The PDK used here is ASAP7 with modified .lib files: the timing, capacitance and power values were changed, while the .lef, .gds and wire RC files are unchanged. All results below are for the modified .lib, and differ from what the original PDK gives.

--- src/rtl/fpadd_arbiter_pkg.sv ---
// Shared definitions for the fpadd sequencer/arbiter and its benches.
package fpadd_arbiter_pkg;

  localparam int unsigned FPADD_WIDTH       = 8;
  localparam int unsigned FPADD_HOLD_CYCLES = 10;
  localparam int unsigned FPADD_CLR_CYCLES  = 5;

  typedef enum logic [1:0] {
    ST_IDLE    = 2'd0,
    ST_ISSUE   = 2'd1,
    ST_CAPTURE = 2'd2,
    ST_FLUSH   = 2'd3
  } fpadd_state_t;

endpackage

--- src/rtl/fpadd_arbiter_rr_arb2.sv ---
// Two-way round-robin pick; the requester not served last wins a tie.
module rr_arb2
  import fpadd_arbiter_pkg::*;
(
  input  logic clk,
  input  logic clr,
  input  logic req0,
  input  logic req1,
  input  logic upd,
  input  logic upd_idx,
  output logic any_c,
  output logic pick_c
);

  logic last_q;

  // Last-grant pointer; starts at 1 so requester 0 wins the first tie.
  always_ff @(posedge clk) begin
    if (clr) begin
      last_q <= 1'b1;
    end else if (upd) begin
      last_q <= upd_idx;
    end
  end

  // Combinational winner selection.
  always_comb begin
    any_c  = req0 | req1;
    pick_c = 1'b0;
    if (req0 && req1) begin
      pick_c = ~last_q;
    end else if (req1) begin
      pick_c = 1'b1;
    end
  end

endmodule

--- src/rtl/fpadd_arbiter.sv ---
// Sequences the shared fpadd unit (no done flag) between two requesters.
module fpadd_arbiter
  import fpadd_arbiter_pkg::*;
#(
  parameter int unsigned WIDTH       = FPADD_WIDTH,
  parameter int unsigned HOLD_CYCLES = FPADD_HOLD_CYCLES,
  parameter int unsigned CLR_CYCLES  = FPADD_CLR_CYCLES
) (
  input  logic             clk,
  input  logic             clr,
  input  logic             req0,
  input  logic             req1,
  input  logic [WIDTH-1:0] a0,
  input  logic [WIDTH-1:0] b0,
  input  logic [WIDTH-1:0] a1,
  input  logic [WIDTH-1:0] b1,
  output logic             busy,
  output logic             gnt,
  output logic             done0,
  output logic             done1,
  output logic [WIDTH-1:0] result,
  output logic             fp_start,
  output logic             fp_clr,
  output logic [WIDTH-1:0] fp_a,
  output logic [WIDTH-1:0] fp_b,
  input  logic [WIDTH-1:0] fp_s
);

  localparam int unsigned MAX_CYC = (HOLD_CYCLES > CLR_CYCLES) ? HOLD_CYCLES : CLR_CYCLES;
  localparam int unsigned CNT_W   = $clog2(MAX_CYC + 1);

  // Zero-length windows would make the counter compare meaningless.
  if (HOLD_CYCLES < 1 || CLR_CYCLES < 1) begin : g_param_check
    $error("fpadd_arbiter: HOLD_CYCLES and CLR_CYCLES must both be at least 1");
  end

  fpadd_state_t     state_q, state_d;
  logic [CNT_W-1:0] cnt_q;
  logic             any_c, pick_c;
  logic             grant_c, capture_c, upd_c;

  rr_arb2 u_rr_arb2 (
    .clk     (clk),
    .clr     (clr),
    .req0    (req0),
    .req1    (req1),
    .upd     (upd_c),
    .upd_idx (gnt),
    .any_c   (any_c),
    .pick_c  (pick_c)
  );

  // fpadd is cleared both by system reset and during the flush window.
  assign fp_clr = clr | (state_q == ST_FLUSH);

  // Next-state logic and per-cycle strobes.
  always_comb begin
    state_d   = state_q;
    grant_c   = 1'b0;
    capture_c = 1'b0;
    upd_c     = 1'b0;
    case (state_q)
      ST_IDLE: begin
        if (any_c) begin
          state_d = ST_ISSUE;
          grant_c = 1'b1;
        end
      end
      ST_ISSUE: begin
        if (cnt_q == CNT_W'(HOLD_CYCLES - 1)) begin
          state_d   = ST_CAPTURE;
          capture_c = 1'b1;
        end
      end
      ST_CAPTURE: begin
        state_d = ST_FLUSH;
        upd_c   = 1'b1;
      end
      ST_FLUSH: begin
        if (cnt_q == CNT_W'(CLR_CYCLES - 1)) begin
          state_d = ST_IDLE;
        end
      end
      default: state_d = ST_IDLE;
    endcase
  end

  // State register and window counter; counter restarts on every state change.
  always_ff @(posedge clk) begin
    if (clr) begin
      state_q <= ST_IDLE;
      cnt_q   <= '0;
    end else begin
      state_q <= state_d;
      if (state_d != state_q || state_q == ST_IDLE) begin
        cnt_q <= '0;
      end else begin
        cnt_q <= cnt_q + CNT_W'(1);
      end
    end
  end

  // Registered outputs: grant/operand latch, start window, capture and done.
  always_ff @(posedge clk) begin
    if (clr) begin
      busy     <= 1'b0;
      gnt      <= 1'b0;
      done0    <= 1'b0;
      done1    <= 1'b0;
      result   <= '0;
      fp_start <= 1'b0;
      fp_a     <= '0;
      fp_b     <= '0;
    end else begin
      busy     <= (state_d != ST_IDLE);
      fp_start <= (state_d == ST_ISSUE);
      done0    <= capture_c & ~gnt;
      done1    <= capture_c & gnt;
      if (grant_c) begin
        gnt  <= pick_c;
        fp_a <= pick_c ? a1 : a0;
        fp_b <= pick_c ? b1 : b0;
      end
      if (capture_c) begin
        result <= fp_s;
      end
    end
  end

endmodule
--- config.mk ---
export PLATFORM = asap7
export DESIGN_NAME = fpadd_arbiter
export DESIGN_NICKNAME = d
export VERILOG_FILES = /design/src/rtl/fpadd_arbiter_pkg.sv /design/src/rtl/fpadd_arbiter_rr_arb2.sv /design/src/rtl/fpadd_arbiter.sv
export SDC_FILE = /design/constraint.sdc
export NUM_CORES = 1
export LEC_CHECK = 0
export ABC_CLOCK_PERIOD_IN_PS = 120
export BC_NLDM_LIB_FILES = /design/modified/asap7sc7p5t_AO_RVT_FF_nldm_211120.lib /design/modified/asap7sc7p5t_INVBUF_RVT_FF_nldm_220122.lib /design/modified/asap7sc7p5t_OA_RVT_FF_nldm_211120.lib /design/modified/asap7sc7p5t_SIMPLE_RVT_FF_nldm_211120.lib /design/modified/asap7sc7p5t_SEQ_RVT_FF_nldm_220123.lib
export BUFFER_PORTS_ARGS = -buffer_cell BUFx2_ASAP7_75t_R
export CORE_MARGIN = 1.2
export CORE_UTILIZATION = 30
export CORNER = BC
export DETAILED_ROUTE_END_ITERATION = 16
export PLACE_DENSITY = 0.53
export SETUP_SLACK_MARGIN = 10.0
export SYNTH_ARGS = -nofsm -noshare
export SYNTH_HDL_FRONTEND = slang
export SYNTH_SLANG_ARGS = --single-unit
--- constraint.sdc ---
# times in ps, capacitances in fF
create_clock -name clk -period 120 [get_ports clk]
set_input_delay 24 -clock clk [delete_from_list [all_inputs] [get_ports clk]]
set_output_delay 24 -clock clk [all_outputs]
set_load 0.5 [all_outputs]
--- asap7_excerpts/config.mk ---
# Some lines of asap7/config.mk
# The design's config.mk overrides what is set with ?=.
export DONT_USE_CELLS          = *x1p*_ASAP7* *xp*_ASAP7*
export DONT_USE_CELLS          += SDF* ICG*
export IO_PLACER_H             ?= M4
export IO_PLACER_V             ?= M5
export MIN_ROUTING_LAYER       ?= M2
export MIN_CLK_ROUTING_LAYER   ?= M4
export MAX_ROUTING_LAYER       ?= M7
--- asap7_excerpts/tech.lef ---
# Some lines of asap7/lef/asap7_tech_1x_201209.lef
LAYER M1
  TYPE ROUTING ;
  DIRECTION VERTICAL ;
  PITCH 0.036 ;
  WIDTH 0.018 ;
END M1
LAYER M2
  TYPE ROUTING ;
  DIRECTION HORIZONTAL ;
  WIDTH 0.018 ;
  PITCH 0.045 0.036 ;
END M2
LAYER M3
  TYPE ROUTING ;
  DIRECTION VERTICAL ;
  PITCH 0.036 ;
  WIDTH 0.018 ;
END M3
LAYER M4
  TYPE ROUTING ;
  DIRECTION HORIZONTAL ;
  PITCH 0.048 ;
  WIDTH 0.024 ;
END M4
LAYER M5
  TYPE ROUTING ;
  DIRECTION VERTICAL ;
  PITCH 0.048 ;
  WIDTH 0.024 ;
END M5
LAYER M6
  TYPE ROUTING ;
  DIRECTION HORIZONTAL ;
  PITCH 0.064 ;
  WIDTH 0.032 ;
END M6
LAYER M7
  TYPE ROUTING ;
  DIRECTION VERTICAL ;
  PITCH 0.064 ;
  WIDTH 0.032 ;
  TYPE ROUTING ;
  DIRECTION VERTICAL ;
END M7
# Some lines of asap7/lef/asap7sc7p5t_28_R_1x_220121a.lef
SITE asap7sc7p5t
  CLASS CORE ;
  SIZE 0.054 BY 0.270 ;
END asap7sc7p5t
--- asap7_excerpts/setRC.tcl ---
# Some lines of asap7/setRC.tcl
# Resistance in kohm and capacitance in fF, per um of wire. Final timing uses extracted values instead.
set_layer_rc -layer M2 -resistance 4.62311E-02 -capacitance 1.84542E-01
set_layer_rc -layer M3 -resistance 3.63251E-02 -capacitance 1.53955E-01
set_layer_rc -layer M4 -resistance 2.03083E-02 -capacitance 1.89434E-01
set_layer_rc -layer M5 -resistance 1.93005E-02 -capacitance 1.71593E-01
set_layer_rc -layer M6 -resistance 1.18619E-02 -capacitance 1.76146E-01
set_layer_rc -layer M7 -resistance 1.25311E-02 -capacitance 1.47030E-01
set_wire_rc -signal -resistance 3.23151E-02 -capacitance 1.73323E-01
set_wire_rc -clock -resistance 5.13971E-02 -capacitance 1.44549E-01
--- asap7_excerpts/modified/cells.lib ---
/* modified .lib (not the original values) */
/* An excerpt, not the whole library; the values are the modified ones that the flow read. It holds,
   for a selection of cell families, the type with the most total area after synthesis of run 1. It
   also covers part of the worst setup path after layout of run 1. Some of that path's arcs have
   their delay table, with only the index points near the path's slews and loads. Further tables are
   examples, with their first few index points only. Units and nominal conditions, the same in each
   file, are given once. Other cells, attributes and tables are omitted. */
/* /design/modified/asap7sc7p5t_AO_RVT_FF_nldm_211120.lib (modified) */
library (asap7sc7p5t_AO_RVT_FF_nldm_211120) {
  delay_model : table_lookup;
  capacitive_load_unit (1,ff);
  leakage_power_unit : "1pW";
  time_unit : "1ps";
  voltage_unit : "1V";
  nom_voltage : 0.77;
  lu_table_template (delay_template_7x7_x1) {
    variable_1 : input_net_transition;
    variable_2 : total_output_net_capacitance;
  }
  power_lut_template (power_template_7x7_x1) {
    variable_1 : input_transition_time;
    variable_2 : total_output_net_capacitance;
  }
  cell (AO21x1_ASAP7_75t_R) {
    area : 0.08748;
    leakage_power () {
      value : 39.3672;
    }
    pin (Y) {
      direction : output;
      function : "(A1 * A2) + (B)";
      max_capacitance : 46.08;
      timing () {
        related_pin : "A1";
        timing_sense : positive_unate;
        timing_type : combinational;
        cell_fall (delay_template_7x7_x1) {
          index_1 ("5, 10");
          index_2 ("0.72, 1.44");
          values ( \
            "8.98197, 10.3579", \
            "9.92225, 11.2973" \
          );
        }
      }
      internal_power () {
        related_pin : "B";
        when : "(!A1 * !A2)";
        rise_power (power_template_7x7_x1) {
          index_1 ("5, 10");
          index_2 ("0.72, 1.44, 2.88");
          values ( \
            "0.0822116, 0.0860792, 0.0894333", \
            "0.0782641, 0.0814466, 0.0849182" \
          );
        }
      }
    }
    pin (A1) {
      direction : input;
      capacitance : 0.607608;
    }
    pin (A2) {
      direction : input;
      capacitance : 0.62149;
    }
    pin (B) {
      direction : input;
      capacitance : 0.621774;
    }
  }
}
/* /design/modified/asap7sc7p5t_INVBUF_RVT_FF_nldm_220122.lib (modified) */
library (asap7sc7p5t_INVBUF_RVT_FF_nldm_211120) {
  lu_table_template (delay_template_7x7_x1) {
    variable_1 : input_net_transition;
    variable_2 : total_output_net_capacitance;
  }
  cell (BUFx2_ASAP7_75t_R) {
    area : 0.0729;
    leakage_power () {
      value : 62.6246;
    }
    pin (Y) {
      direction : output;
      function : "A";
      max_capacitance : 92.16;
    }
    pin (A) {
      direction : input;
      capacitance : 0.68091;
    }
  }
  cell (BUFx3_ASAP7_75t_R) {
    area : 0.08748;
    pin (Y) {
      direction : output;
      function : "A";
      max_capacitance : 92.16;
      timing () {
        related_pin : "A";
        timing_sense : positive_unate;
        timing_type : combinational;
        cell_fall (delay_template_7x7_x1) {
          index_1 ("5, 10, 20");
          index_2 ("1.44, 2.88");
          values ( \
            "8.15745, 9.23642", \
            "9.23876, 10.3185", \
            "11.3052, 12.3825" \
          );
        }
      }
    }
    pin (A) {
      direction : input;
      capacitance : 0.818345;
    }
  }
  cell (BUFx6f_ASAP7_75t_R) {
    area : 0.1458;
    pin (Y) {
      direction : output;
      function : "A";
      max_capacitance : 184.32;
      timing () {
        related_pin : "A";
        timing_sense : positive_unate;
        timing_type : combinational;
        cell_fall (delay_template_7x7_x1) {
          index_1 ("5, 10, 20");
          index_2 ("2.88, 5.76");
          values ( \
            "7.81361, 8.90631", \
            "8.95462, 10.0393", \
            "11.0152, 12.1167" \
          );
        }
      }
    }
    pin (A) {
      direction : input;
      capacitance : 1.57313;
    }
  }
  cell (INVx1_ASAP7_75t_R) {
    area : 0.04374;
    leakage_power () {
      value : 21.2005;
    }
    pin (Y) {
      direction : output;
      function : "!A";
      max_capacitance : 46.08;
    }
    pin (A) {
      direction : input;
      capacitance : 0.69739;
    }
  }
  cell (INVx2_ASAP7_75t_R) {
    area : 0.05832;
    pin (Y) {
      direction : output;
      function : "!A";
      max_capacitance : 92.16;
      timing () {
        related_pin : "A";
        timing_sense : negative_unate;
        timing_type : combinational;
        cell_fall (delay_template_7x7_x1) {
          index_1 ("10, 20");
          index_2 ("1.44, 2.88");
          values ( \
            "3.52101, 4.85116", \
            "4.42754, 6.20276" \
          );
        }
      }
    }
    pin (A) {
      direction : input;
      capacitance : 1.34686;
    }
  }
}
/* /design/modified/asap7sc7p5t_OA_RVT_FF_nldm_211120.lib (modified) */
library (asap7sc7p5t_OA_RVT_FF_nldm_211120) {
  lu_table_template (delay_template_7x7_x1) {
    variable_1 : input_net_transition;
    variable_2 : total_output_net_capacitance;
  }
  power_lut_template (power_template_7x7_x1) {
    variable_1 : input_transition_time;
    variable_2 : total_output_net_capacitance;
  }
  cell (OA21x2_ASAP7_75t_R) {
    area : 0.10206;
    leakage_power () {
      value : 68.6679;
    }
    pin (Y) {
      direction : output;
      function : "(A1 * B) + (A2 * B)";
      max_capacitance : 92.16;
      timing () {
        related_pin : "A1";
        timing_sense : positive_unate;
        timing_type : combinational;
        cell_rise (delay_template_7x7_x1) {
          index_1 ("5, 10, 20");
          index_2 ("1.44, 2.88");
          values ( \
            "8.36345, 9.71665", \
            "9.14494, 10.4985", \
            "10.6432, 11.9828" \
          );
        }
      }
      internal_power () {
        related_pin : "B";
        when : "(!A1 * A2)";
        rise_power (power_template_7x7_x1) {
          index_1 ("5, 10");
          index_2 ("1.44, 2.88");
          values ( \
            "0.161403, 0.168872", \
            "0.157017, 0.163991" \
          );
        }
      }
    }
    pin (A1) {
      direction : input;
      capacitance : 0.902801;
    }
    pin (A2) {
      direction : input;
      capacitance : 0.946795;
    }
    pin (B) {
      direction : input;
      capacitance : 0.929029;
    }
  }
}
/* /design/modified/asap7sc7p5t_SIMPLE_RVT_FF_nldm_211120.lib (modified) */
library (asap7sc7p5t_SIMPLE_RVT_FF_nldm_250407) {
  lu_table_template (delay_template_7x7) {
    variable_1 : input_net_transition;
    variable_2 : total_output_net_capacitance;
  }
  cell (AND2x2_ASAP7_75t_R) {
    area : 0.08748;
    cell_leakage_power : 72.1977;
    leakage_power () {
      value : 72.1977;
    }
    pin (Y) {
      direction : output;
      function : "(A * B)";
      max_capacitance : 92.16;
      timing () {
        related_pin : "A";
        timing_sense : positive_unate;
        timing_type : combinational;
        cell_rise (delay_template_7x7) {
          index_1 ("5, 10, 20");
          index_2 ("1.44, 2.88, 5.76");
          values ( \
            "12.021, 14.0794, 17.6301", \
            "12.8234, 14.8798, 18.4258", \
            "14.2554, 16.3227, 19.8792" \
          );
        }
      }
    }
    pin (A) {
      direction : input;
      capacitance : 0.593803;
    }
    pin (B) {
      direction : input;
      capacitance : 0.605862;
    }
  }
  cell (NAND2x1_ASAP7_75t_R) {
    area : 0.08748;
    cell_leakage_power : 54.7671;
    leakage_power () {
      value : 54.7671;
    }
    pin (Y) {
      direction : output;
      function : "(!A) + (!B)";
      max_capacitance : 46.08;
      timing () {
        related_pin : "A";
        timing_sense : negative_unate;
        timing_type : combinational;
        cell_rise (delay_template_7x7) {
          index_1 ("5, 10");
          index_2 ("0.72, 1.44");
          values ( \
            "6.35905, 8.0009", \
            "7.70306, 9.35472" \
          );
        }
      }
    }
    pin (A) {
      direction : input;
      capacitance : 1.51057;
    }
    pin (B) {
      direction : input;
      capacitance : 1.51277;
    }
  }
  cell (NOR2x1_ASAP7_75t_R) {
    area : 0.08748;
    cell_leakage_power : 22.4777;
    leakage_power () {
      value : 22.4777;
    }
    pin (Y) {
      direction : output;
      function : "(!A * !B)";
      max_capacitance : 46.08;
      timing () {
        related_pin : "A";
        timing_sense : negative_unate;
        timing_type : combinational;
        cell_rise (delay_template_7x7) {
          index_1 ("5, 10");
          index_2 ("0.72, 1.44");
          values ( \
            "4.87375, 6.23068", \
            "5.74918, 7.14942" \
          );
        }
      }
    }
    pin (A) {
      direction : input;
      capacitance : 1.5579;
    }
    pin (B) {
      direction : input;
      capacitance : 1.57899;
    }
  }
  cell (OR4x2_ASAP7_75t_R) {
    area : 0.11664;
    cell_leakage_power : 59.9043;
    leakage_power () {
      value : 59.9043;
    }
    pin (Y) {
      direction : output;
      function : "(A) + (B) + (C) + (D)";
      max_capacitance : 92.16;
      timing () {
        related_pin : "A";
        timing_sense : positive_unate;
        timing_type : combinational;
        cell_rise (delay_template_7x7) {
          index_1 ("5, 10");
          index_2 ("1.44, 2.88, 5.76");
          values ( \
            "10.0053, 11.9251, 15.3889", \
            "11.3476, 13.2668, 16.7393" \
          );
        }
      }
    }
    pin (A) {
      direction : input;
      capacitance : 0.663523;
    }
    pin (B) {
      direction : input;
      capacitance : 0.62011;
    }
    pin (C) {
      direction : input;
      capacitance : 0.6178;
    }
    pin (D) {
      direction : input;
      capacitance : 0.636012;
    }
  }
  cell (XNOR2x2_ASAP7_75t_R) {
    area : 0.16038;
    cell_leakage_power : 67.9206;
    leakage_power () {
      value : 67.9206;
    }
    pin (Y) {
      direction : output;
      function : "(A * B) + (!A * !B)";
      max_capacitance : 92.16;
      timing () {
        related_pin : "A";
        timing_sense : non_unate;
        timing_type : combinational;
        cell_rise (delay_template_7x7) {
          index_1 ("5, 10, 20");
          index_2 ("1.44, 2.88, 5.76");
          values ( \
            "10.9897, 12.1914, 14.349", \
            "11.6021, 12.8067, 14.962", \
            "12.6738, 13.8769, 16.0378" \
          );
        }
      }
    }
    pin (A) {
      direction : input;
      capacitance : 1.51514;
    }
    pin (B) {
      direction : input;
      capacitance : 1.42008;
    }
  }
}
/* /design/modified/asap7sc7p5t_SEQ_RVT_FF_nldm_220123.lib (modified) */
library (asap7sc7p5t_SEQ_RVT_FF_nldm_220123) {
  lu_table_template (delay_template_7x7) {
    variable_1 : input_net_transition;
    variable_2 : total_output_net_capacitance;
  }
  power_lut_template (passive_power_template_7x1) {
    variable_1 : input_transition_time;
  }
  cell (DFFHQNx1_ASAP7_75t_R) {
    area : 0.2916;
    leakage_power () {
      value : 96.4467;
    }
    pin (QN) {
      direction : output;
      function : "IQN";
      max_capacitance : 46.08;
    }
    pin (CLK) {
      direction : input;
      capacitance : 0.610752;
      internal_power () {
        when : "(!D * !QN)";
        fall_power (passive_power_template_7x1) {
          index_1 ("5, 10");
          values ( \
            "0.58395, 0.579237" \
          );
        }
      }
    }
    pin (D) {
      direction : input;
      capacitance : 0.726979;
    }
    ff (IQN,IQNN) {
      clocked_on : "CLK";
      next_state : "!D";
    }
  }
  cell (DFFHQNx2_ASAP7_75t_R) {
    area : 0.30618;
    pin (QN) {
      direction : output;
      function : "IQN";
      max_capacitance : 92.16;
      timing () {
        related_pin : "CLK";
        timing_sense : non_unate;
        timing_type : rising_edge;
        cell_rise (delay_template_7x7) {
          index_1 ("10, 20");
          index_2 ("1.44, 2.88, 5.76, 11.52");
          values ( \
            "27.4291, 30.0102, 34.1404, 40.7831", \
            "29.1629, 31.7437, 35.8573, 42.4927" \
          );
        }
      }
    }
    pin (CLK) {
      direction : input;
      capacitance : 0.610692;
    }
    pin (D) {
      direction : input;
      capacitance : 0.727217;
    }
    ff (IQN,IQNN) {
      clocked_on : "CLK";
      next_state : "!D";
    }
  }
}
(results with the modified .lib)
Yosys cells after proc, flatten, opt, wreduce, memory -nomap -nowiden:

Index checks and enable logic that the tools add are counted.

* register bits after elaboration: 36
* input port bits: 44
* output and inout port bits: 30
* word-level logic and storage cells: 43

* add/subtract/negate cells: 1
* equality and inequality tests: 7
* muxes and demuxes: 13
* bitwise operators: 6
* reduce and logical (&&, ||, !) cells: 5

Operators with widths (number)
* $mux 8: 2
* $pmux 2 s4: 1
* $mux 1: 7
* $mux 2: 3
* $add 4x1->4 const B: 1
* $eq 2x1->1 const B: 2
* $eq 2x2->1 const B: 2
* $eq 4x3->1 const B: 1
* $eq 4x4->1 const B: 1
* $and 1x1->1: 2
* $logic_not 2->1: 1
* $ne 2x2->1: 1
* $not 1->1: 2
* $or 1x1->1: 2
* $reduce_bool 2->1: 1
* $reduce_or 2->1: 1
* $logic_and 1x1->1: 1
* $logic_or 1x1->1: 1

Logic depth before layout (Yosys ltp):

Gate-level depths: netlist of run 1.

* depth after elaboration: 6
* mapped depth: 6
* gate-level depth less buffers: 4

By module:

From an unflattened synthesis of run 1, not the netlist that was laid out.

* cells, all modules: 201
* area total of the unflattened synthesis: 25.428 um^2

By module, submodules not included
* fpadd_arbiter: instances 1, cells each 194, area each 24.567 um^2, seq. area each 10.206 um^2
* rr_arb2: instances 1, cells each 7, area each 0.860 um^2, seq. area each 0.292 um^2

Worst setup path before layout of run 1:

Ideal clock, no wire load.

* path type: register -> register
* start: reg state_q[1]
* end: reg fp_a[0]
* library setup time: 9.9 ps
* arrival time: 101.8 ps
* data required time: 110.1 ps
* setup slack: 8.3 ps
* stages on the path, launching flop included: 7
* path buffers: 2
* period minus slack after synthesis: 111.7 ps
* path through: DFFHQNx1 AND2x2 OA21x2 BUFx4f BUFx4f OA21x2 OA21x2

* cells in the longest elaborated chain, start to end: 2

Ends and longest elaborated chain
* from (decl): line fpadd_arbiter.sv:37 `fpadd_state_t state_q, state_d;`
* from (signal assigned): line fpadd_arbiter.sv:94 `state_q <= state_d;`
* $logic_not 2->1: line fpadd_arbiter.sv:62 `case (state_q)`
* $mux 1: line fpadd_arbiter.sv:62
* to (signal assigned): line fpadd_arbiter.sv:121 `fp_a <= pick_c ? a1 : a0;`
* to (decl): line fpadd_arbiter.sv:24 `output logic [WIDTH-1:0] fp_a,`

Every way passes these cells.
A chain may end at the register's enable or synchronous reset.

Final worst setup path of run 1:

* start: reg state_q[0]
* end: out fp_clr

* cells in the longest elaborated chain, start to end: 2

Ends and longest elaborated chain
* $eq 2x2->1: line fpadd_arbiter.sv:54 `assign fp_clr = clr | (state_q == ST_FLUSH);`
* $or 1x1->1: line fpadd_arbiter.sv:54
* to (decl): line fpadd_arbiter.sv:23 `output logic fp_clr,`

Every way passes these cells.

The excerpt's cells in the synthesized netlist of run 1:

Cells by type
* DFFHQNx1: number 36, area of all instances 10.498 um^2
* OA21x2: number 33, area of all instances 3.368 um^2
* AO21x1: number 27, area of all instances 2.362 um^2
* INVx1: number 34, area of all instances 1.487 um^2
* BUFx2: number 11, area of all instances 0.802 um^2
* AND2x2: number 5, area of all instances 0.437 um^2
* NAND2x1: number 3, area of all instances 0.262 um^2
* NOR2x1: number 3, area of all instances 0.262 um^2
* INVx2: number 3, area of all instances 0.175 um^2
* XNOR2x2: number 1, area of all instances 0.160 um^2
* BUFx6f: number 1, area of all instances 0.146 um^2
* OR4x2: number 1, area of all instances 0.117 um^2
* types not in the excerpt (12): number 45, area of all instances 5.132 um^2
* total: number 203, area of all instances 25.209 um^2

Worst setup path after layout of run 1, arc by arc:

With extracted wires. A load is pins plus wire; the timer also models wire resistance, so a delay can differ from the table's value at that load.

* path type: register -> output
* clock arrival at the launching flip-flop: 26.2 ps

Arc by arc
* DFFHQNx2: timing arc CLK->QN, edge in and out rise->rise, input wire delay 0.0 ps, slew at the input 17.8 ps, fanout 4, load 3.54 fF, arc delay 32.2 ps
* INVx2: timing arc A->Y, edge in and out rise->fall, input wire delay 0.2 ps, slew at the input 15.1 ps, fanout 2, load 2.30 fF, arc delay 4.9 ps
* BUFx6f: timing arc A->Y, edge in and out fall->fall, input wire delay 0.1 ps, slew at the input 6.1 ps, fanout 2, load 1.81 fF, arc delay 7.6 ps
* AO21x1: timing arc A1->Y, edge in and out fall->fall, input wire delay 0.1 ps, slew at the input 3.3 ps, fanout 1, load 1.03 fF, arc delay 9.2 ps
* BUFx3: timing arc A->Y, edge in and out fall->fall, input wire delay 0.1 ps, slew at the input 5.5 ps, fanout 1, load 0.68 fF, arc delay 7.7 ps

* arrival time: 88.5 ps
* data required time: 96.0 ps
* setup slack: 7.5 ps

(results with the modified .lib)
==> reports/metrics.yaml, run 1 <==
critical_path:
  startpoint_type: "register"
  cp_max_fo: 4
  worstPathArrival_ps: 88
  crit_path_end_kind: "primary output"
  crit_chain: "INVx2 -> BUFx6f -> AO21x1 -> BUFx3"
  max_stage_delay_ps: 32
  path_class: "reg -> out"
  slowest_stage: "DFFHQNx2"
  worstPathRequired_ps: 96
die:
  initial_core_util_pct: 31.2
  dieArea_um2: 134
  die_h_um: 11.6
  rows: 33
  die_w_um: 11.6
  io_pins: 74
  coreArea_um2: 80.8
routing:
  drt-initial-drc-count: 12
  drc: 0
  dr.pass1.iters: 4
  wire_per_inst_um: 1.73
  viasPerCell: 5.84
  num_vias: 2043
  wl_um: 605
  ant_nets: 0
cells_and_area:
  final_cell_mix: "BUFx2, INVx1, DFFHQNx1"
  layout_commonest_cell: "BUFx2"
  drive_gt1_share_pct: 59.5
  area_delta_synth_final_pct: 32.3
  num_antenna_cells: 0
  layout.nets: 327
pwr:
  ir_drop_v: 0.00501
  p_per_area_nw_per_um2: 26800
  power.total_uw: 894
  cellLeakagePower_nw: 13.1
timing:
  timing.final.ws_setup_ps: 7.52
  hold-worst-slack_ps: 7.26
  fmax_ghz: 8.89
  worst_pin_slew_ps: 60.7
  setup_violations: 0
  skew_ps: 2.54
  min_period_over_period_pct: 93.7
  fin_crit_ps: 112
  fin_tns_setup_ps: 0
  drv_slew: 0
  finalHoldViolations: 0
  rsz0062_at_grt: "true"
  slew-limit-headroom_pct: 81.0
yosys:
  synthesis.area_um2: 25.2
  synth.top_cell.area_share_pct: 41.6
  yosys.area.top_type: "DFFHQNx1"
  ys_seq_area_share_pct: 41.6
  yosysUniqueCellTypes: 24
  syn_inst: 203
  postSynthAreaPerCell_um2: 0.124
  ys_ff_latch: 36
  ys_warn_count: 1
  syn-num-nets: 247
  synth.area.top_cells: "DFFHQNx1, OA21x2, OA211x2"
  ys.flop_type: "DFFHQNx1"
  async_flop_share_pct: 0
global_routing:
  track_usage_pct: 5.47
  m3_usage_pct: 9.38
  grt_overflow: 0
  grt_use_m2_pct: 12.2
  first_global_vias: 2004
  grt_pass1_wl_um: 939
  grt_max_degree: 28
  grt.busiest_layer: "M2"
  gr-usage-m4_pct: 2.13
clock_tree:
  clk_latency_ps: 27
  clock_sinks: 36
  cts_tree: "done"
  cts-root-buf: "BUFx2"
  cts_max_level: 2
  cts_hold_buf: 0
  clkTransAtPathRegs_ps: 18
  cts_buffer_depth: 2
  numCtsBuffers: 5
place:
  hpwl_um: 443
  place_worst_setup_slack_ps: 10.7
  place.port_buffers: 73
  gp_congestion: 0.500
job:
  maxCapViolations: 0
run_status:
  status: "finished clean"
worst_hold_path:
  min_path_type: "in -> reg"
worst max-delay path: cells and delay by family, from the launching register on:
family          cells  cell delay (ps)
flops               1               32
buf+inv             3               20
compound gates      1                9
sequential cells by signal (all words and copies together) (netlist names):
signal / cells
done1: 1
state_q: 2
done0: 1
u_rr_arb2.last_q: 1
gnt: 1
busy: 1
result: 8
fp_start: 1
cnt_q: 4
fp_a: 8
fp_b: 8
metrics by stage:
stage / std cells / utilization [%] / area, µm²
6_report: 350 / 41.3 / 33.4
5_1_grt: 350 / 41.3 / 33.4
4_1_cts: 349 / 41.1 / 33.2
3_5_place_dp: 338 / 39.9 / 32.2
3_3_place_gp: 338 / 39.9 / 32.2
2_1_floorplan: 203 / - / 25.2
cells in the mapped netlist, types with 2 or more instances:
cell type  count
OA211x2       25
AOI21x1        3
NOR2x1         3
AND2x2         5
INVx2          3
BUFx4f         2
DFFHQNx1      36
OAI21x1        3
INVx1         34
AND3x1         4
AND4x1         2
AO21x1        27
OA21x2        33
BUFx2         11
NAND2x1        3
layer usage:
metal	up-vias	wire length (µm)
M5	0	51
M3	121	256
M7	-	0
M6	0	0
M1	853	-
M4	52	48
M2	1017	248
power breakdown:
group | internal (mW) | total [mW] | switching (mW)
Clock | 0.0902 | 0.259 | 0.169
Combinational | 0.112 | 0.233 | 0.121
Sequential | 0.392 | 0.402 | 0.0101
area by class of cell:
cell class	instances	area, µm²
Tap cell	66	1.92
Inverter	37	1.66
Timing Repair Buffer	87	6.68
Multi-Input combinational cell	116	11.9
Clock buffer	8	0.627
Fill cell	445	47.5
Sequential cell	36	10.5
cells by family (layout without fill, tap and decap cells):
group / count (synthesis) / after routing / synth area share (%)
AOI/OAI and AO/OA: 93 / 93 / 38.1
buffers and inverters: 51 / 132 / 11.3
DFF: 36 / 36 / 41.6
and+or+nand+nor: 21 / 21 / 7.69
xor gates and xnor gates: 2 / 2 / 1.27
final timing paths:
kind / start / to / slack (ps) / depth (start not counted)
worst max-delay path: state_q[0] / fp_clr / 8 / 4
worst min-delay path: fp_s[6] / result[6] / 7 / 2
worst max register to register: state_q[1] / fp_a[6] / 14 / 5
worst min register to register: gnt / done0 / 26 / 1
what timing repair did:
item,4_1_cts,5_1_grt
endpoints found under the setup margin,1,9
setup buffers,3,1
gates resized for setup,2,3
(Power assumes the default switching activity.)
==> run 2, diff against run 1 <==
- SLEW_MARGIN: default -> 0
- SYNTH_HIERARCHICAL: default -> 1
- SYNTH_MINIMUM_KEEP_SIZE: default -> 0
(results with the modified .lib)
==> run 2 against run 1 <==
Compared with the run above:
- power down 8.9%
- non-clock buffer count up 1
- sequential power up 1%
- maximum frequency up 5.4%
- critical endpoint is now gnt
- largest cell class unchanged
- highest routed layer unchanged
==> reports/metrics.yaml, run 2 <==
yosys:
  synth.area.top_cells: "DFFHQNx1, AOI211x1, OA211x2"
  ys_seq_area_share_pct: 41.3
  synthesis.area_um2: 25.4
  syn-num-nets: 245
  ys_ff_latch: 36
  yosysMostFrequentCell: "INVx1"
  postSynthAreaPerCell_um2: 0.127
  yosysUniqueCellTypes: 29
  ys.flop_type: "DFFHQNx1"
  synth.top_cell.area_share_pct: 41.3
  synthTopCellsByCount: "INVx1, DFFHQNx1, OA211x2"
  async_flop_share_pct: 0
  yosys.area.top_type: "DFFHQNx1"
  ys_warn_count: 33
  syn_inst: 201
cells_and_area:
  layout_commonest_cell: "BUFx2"
  multi_input_area_um2: 11.5
  layout.nets: 328
  reg_top3: "fp_a x8, fp_b x8, result x8"
  final_cell_mix: "BUFx2, INVx1, DFFHQNx1"
  fillers: 449
  fin_area_um2: 33.5
  register_area_um2: 10.5
  final_cells: 348
  area_delta_synth_final_pct: 31.6
  num_antenna_cells: 0
  drive_gt1_share_pct: 48.2
timing:
  drv_slew: 0
  fmax_ghz: 9.37
  slew-limit-headroom_pct: 87.6
  min_period_over_period_pct: 89.0
  rsz0062_at_grt: "false"
  worst_pin_slew_ps: 39.8
  finalHoldViolations: 0
  hold-worst-slack_ps: 7.43
  setup_violations: 0
  fin_crit_ps: 107
  fin_tns_setup_ps: 0
  skew_ps: 2.31
clock_tree:
  cts_max_level: 2
  numCtsBuffers: 5
  cts-root-buf: "BUFx2"
  cts_buffer_depth: 2
  clkTransAtPathRegs_ps: 17
  clk_latency_ps: 26
  clock_sinks: 36
  cts_tree: "done"
die:
  coreArea_um2: 81.3
  die_w_um: 11.6
  die_h_um: 11.6
  initial_core_util_pct: 31.3
  io_pins: 74
  rows: 33
  dieArea_um2: 135
worst_hold_path:
  hold_path.startpoint: "fp_s[1]"
  min_path_type: "in -> reg"
pwr:
  ir_drop_v: 0.00542
  p_per_area_nw_per_um2: 24300
  power.total_uw: 814
  cellLeakagePower_nw: 12.6
routing:
  wl_um: 551
  num_vias: 1957
  wire_per_inst_um: 1.58
  ant_nets: 0
  drc: 0
  viasPerCell: 5.62
  dr.pass1.iters: 3
  drt-initial-drc-count: 55
place:
  dpl_cell_area_um2: 32.8
  place.port_buffers: 73
  hpwl_um: 433
  dp_cells: 340
  gp_congestion: 0.511
critical_path:
  critPathLaunch: "state_q[1]"
  crit_path_end_kind: "register"
  startpoint_type: "register"
  worstPathRequired_ps: 143
  cp_max_fo: 4
  r2r-start: "state_q[1]"
  worstPathArrival_ps: 130
  path_class: "reg -> reg"
job:
  maxCapViolations: 0
global_routing:
  grt_overflow: 0
  first_global_vias: 1970
  grt_pass1_wl_um: 884
  track_usage_pct: 5.08
  grt_max_degree: 19
run_status:
  status: "finished clean"
run 2: cell families after synthesis:
kind of cell | after synthesis | share of synthesized area [%]
and+or+nand+nor | 41 | 15.0
buffers and inverters | 65 | 13.5
xor gates and xnor gates | 2 | 1.26
DFF | 36 | 41.3
AOI/OAI and AO/OA | 57 | 29.0
run 2: what timing repair did:
item                                    in CTS  in global routing
setup buffers                                0                  3
endpoints found under the setup margin       0                  1
hold buffers                                 0                  0
resized for setup                            0                  1
run 2: final cells by class:
type	instances	area share [%]
Clock buffer	5	1.09
Multi-Input combinational cell	100	34.4
Timing Repair Buffer	88	20.2
Inverter	53	7.19
Sequential cell	36	31.4
Tap cell	66	5.75
run 2: worst paths after layout:
path | slack [ps] | cells after the start | end
worst min register to register | 24 | 1 | done0
worst max register to register | 13 | 5 | gnt
worst min-delay path | 7 | 2 | result[1]
worst max-delay path | 13 | 5 | gnt
run 2: critical path, cell delays in order, from the launching register on:
cell and delay (ps):
DFFHQNx2 33, INVx4 4, BUFx3 8, OR3x1 26, OR2x2 18, OA211x2 13
run 2: report_power, final:
part           total, mW  switching [mW]  internal (mW)
clock              0.207           0.154         0.0529
sequential         0.407          0.0175          0.390
combinational      0.199           0.107         0.0925
run 2: layer usage:
layer	vias to the layer above	wire (µm)	GRT usage, %	share of wire, %
M7	-	0	0	0
M4	58	34	1.77	6.2
M5	0	46	3.07	8.3
M3	90	261	10.2	47
M6	0	0	0	0
M1	821	-	-	-
M2	988	208	9.88	38
run 2: metrics by stage:
stage	utilization, %	setup WS [ps]
2_1_floorplan	-	15.6
3_3_place_gp	40.4	10.3
3_5_place_dp	40.4	9.09
4_1_cts	40.8	11.0
5_1_grt	41.2	10.3
6_report	41.2	13.3
==> run 3, diff against run 2 <==
- BUFFER_PORTS_ARGS: -buffer_cell BUFx2_ASAP7_75t_R -> -buffer_cell BUFx4_ASAP7_75t_R
(results with the modified .lib)
==> run 3 against run 2 <==
Compared with the run above:
- via count shrank 0.82%
- sequential power is essentially flat
- worst hold slack gained 0.93 ps
- combinational power grew 19%
- sequential share of layout area shrank 2.3 points
- global-route usage grew 0.17 points
- clock skew is essentially flat
- sequential cell count is the same
- maximum frequency shrank 3.5%
- critical endpoint is now fp_clr
- largest power group unchanged
==> reports/metrics.yaml, run 3 (same netlist as run 2, synthesis figures left out) <==
run_status:
  status: "finished clean"
critical_path:
  crit_chain: "BUFx3 -> INVx4 -> AO21x1 -> BUFx4f"
  cp_max_fo: 2
  worstPathRequired_ps: 96
  crit_path_end_kind: "primary output"
  reg2reg_slack_ps: 14
  reg2regPathDepth: 6
  slowest_stage: "DFFHQNx1"
  critPathLaunch: "state_q[1]"
  path_class: "reg -> out"
  startpoint_type: "register"
  worstPathArrival_ps: 87
  max_stage_delay_ps: 28
  r2r-start: "state_q[1]"
  reg2reg_to: "fp_a[5]"
pwr:
  p_per_area_nw_per_um2: 25000
  cellLeakagePower_nw: 14.6
  p_comb_share_pct: 26.3
  internal_power_uw: 608
  power.total_uw: 901
  power_frac_seq_pct: 45.2
  swShare_pct: 32.6
  clock_power_share_pct: 28.5
  ir_drop_v: 0.00526
  p_switching_uw: 293
cells_and_area:
  area_delta_synth_final_pct: 41.9
  reg_top3: "fp_a x8, fp_b x8, result x8"
  drive_gt1_share_pct: 49.0
  num_antenna_cells: 0
  layout.nets: 330
  fillers: 456
  final_cell_mix: "BUFx4, INVx1, DFFHQNx1"
  final_cells: 352
  layout_commonest_cell: "BUFx4"
timing:
  worst_pin_slew_ps: 53.3
  timing.final.ws_setup_ps: 9.44
  finalHoldViolations: 0
  hold-worst-slack_ps: 8.35
  setup_violations: 0
  skew_ps: 2.27
  min_period_over_period_pct: 92.1
  rsz0062_at_grt: "true"
  fin_crit_ps: 111
  drv_slew: 0
  slew-limit-headroom_pct: 83.3
  fmax_ghz: 9.04
  fin_tns_setup_ps: 0
worst_hold_path:
  min_to: "state_q[1]"
  hold_path_depth: 2
  min_path_type: "in -> reg"
  hold_path.startpoint: "clr"
global_routing:
  first_global_vias: 1980
  grt_max_degree: 20
  grt_overflow: 0
  grt_pass1_wl_um: 908
  track_usage_pct: 5.25
die:
  dieArea_um2: 135
  die_h_um: 11.6
  io_pins: 74
  rows: 33
  die_w_um: 11.6
  coreArea_um2: 81.3
  initial_core_util_pct: 31.3
clock_tree:
  cts-root-buf: "BUFx2"
  numCtsBuffers: 5
  clk_latency_ps: 27
  cts_tree: "done"
  clock_sinks: 36
  cts_buffer_depth: 2
  clkTransAtPathRegs_ps: 17
  cts_max_level: 2
place:
  place.port_buffers: 73
  gp_congestion: 0.528
  hpwl_um: 449
  place_worst_setup_slack_ps: 9.60
  dp_cells: 342
routing:
  drt-initial-drc-count: 50
  ant_nets: 0
  viasPerCell: 5.51
  dr.pass1.iters: 2
  num_vias: 1941
  wl_um: 565
  wire_per_inst_um: 1.61
  drc: 0
job:
  maxCapViolations: 0
==> run 3: critical path: cells and delay by family, from the launching register on <==
family / cells / cell delay (ps)
AO/OA/AOI/OAI: 1 / 10
buffers and inverters: 3 / 22
flip-flops: 1 / 28
==> run 3: worst max-delay path by stage <==
stage,end,slack [ps],cells after the start
2_1_floorplan,done1,16,4
3_3_place_gp,state_q[0],10,7
3_5_place_dp,state_q[0],10,7
4_1_cts,fp_clr,9,4
5_1_grt,fp_clr,5,4
6_report,fp_clr,9,4
==> run 3: per-layer routing <==
metal	vias up	routed length, µm	track usage, %
M1	827	-	-
M2	962	219	10.5
M3	95	258	10.3
M4	57	35	1.85
M5	0	52	3.10
M6	0	0	0
M7	-	0	0
==> run 3: per-stage QoR <==
stage	utilization [%]	instance area, µm²
4_1_cts	44.3	36.1
3_5_place_dp	43.3	35.2
3_3_place_gp	43.3	35.2
2_1_floorplan	-	25.4
6_report	44.4	36.1
5_1_grt	44.4	36.1
==> run 3: cell type report <==
class	count	area [µm²]	share of cell area (%)
Sequential cell	36	10.5	29.1
Clock buffer	7	0.598	1.66
Multi-Input combinational cell	100	11.5	31.9
Inverter	53	2.41	6.67
Tap cell	66	1.92	5.34
Timing Repair Buffer	90	9.13	25.3
==> run 3: repair_timing <==
action                     4_1_cts  5_1_grt
resized for setup                1        1
setup buffers                    3        0
hold buffers                     0        0
setup endpoints to repair        1        7
pin swaps                        1        1
==> run 3: power by group through the flow <==
stage               clock network (mW)  registers [mW]  logic (mW)
detailed placement                   0           0.420       0.240
global route                     0.277           0.408       0.251
global placement                     0           0.420       0.240
finish                           0.257           0.407       0.237
floorplan                            0           0.421       0.122
CTS                              0.262           0.407       0.241
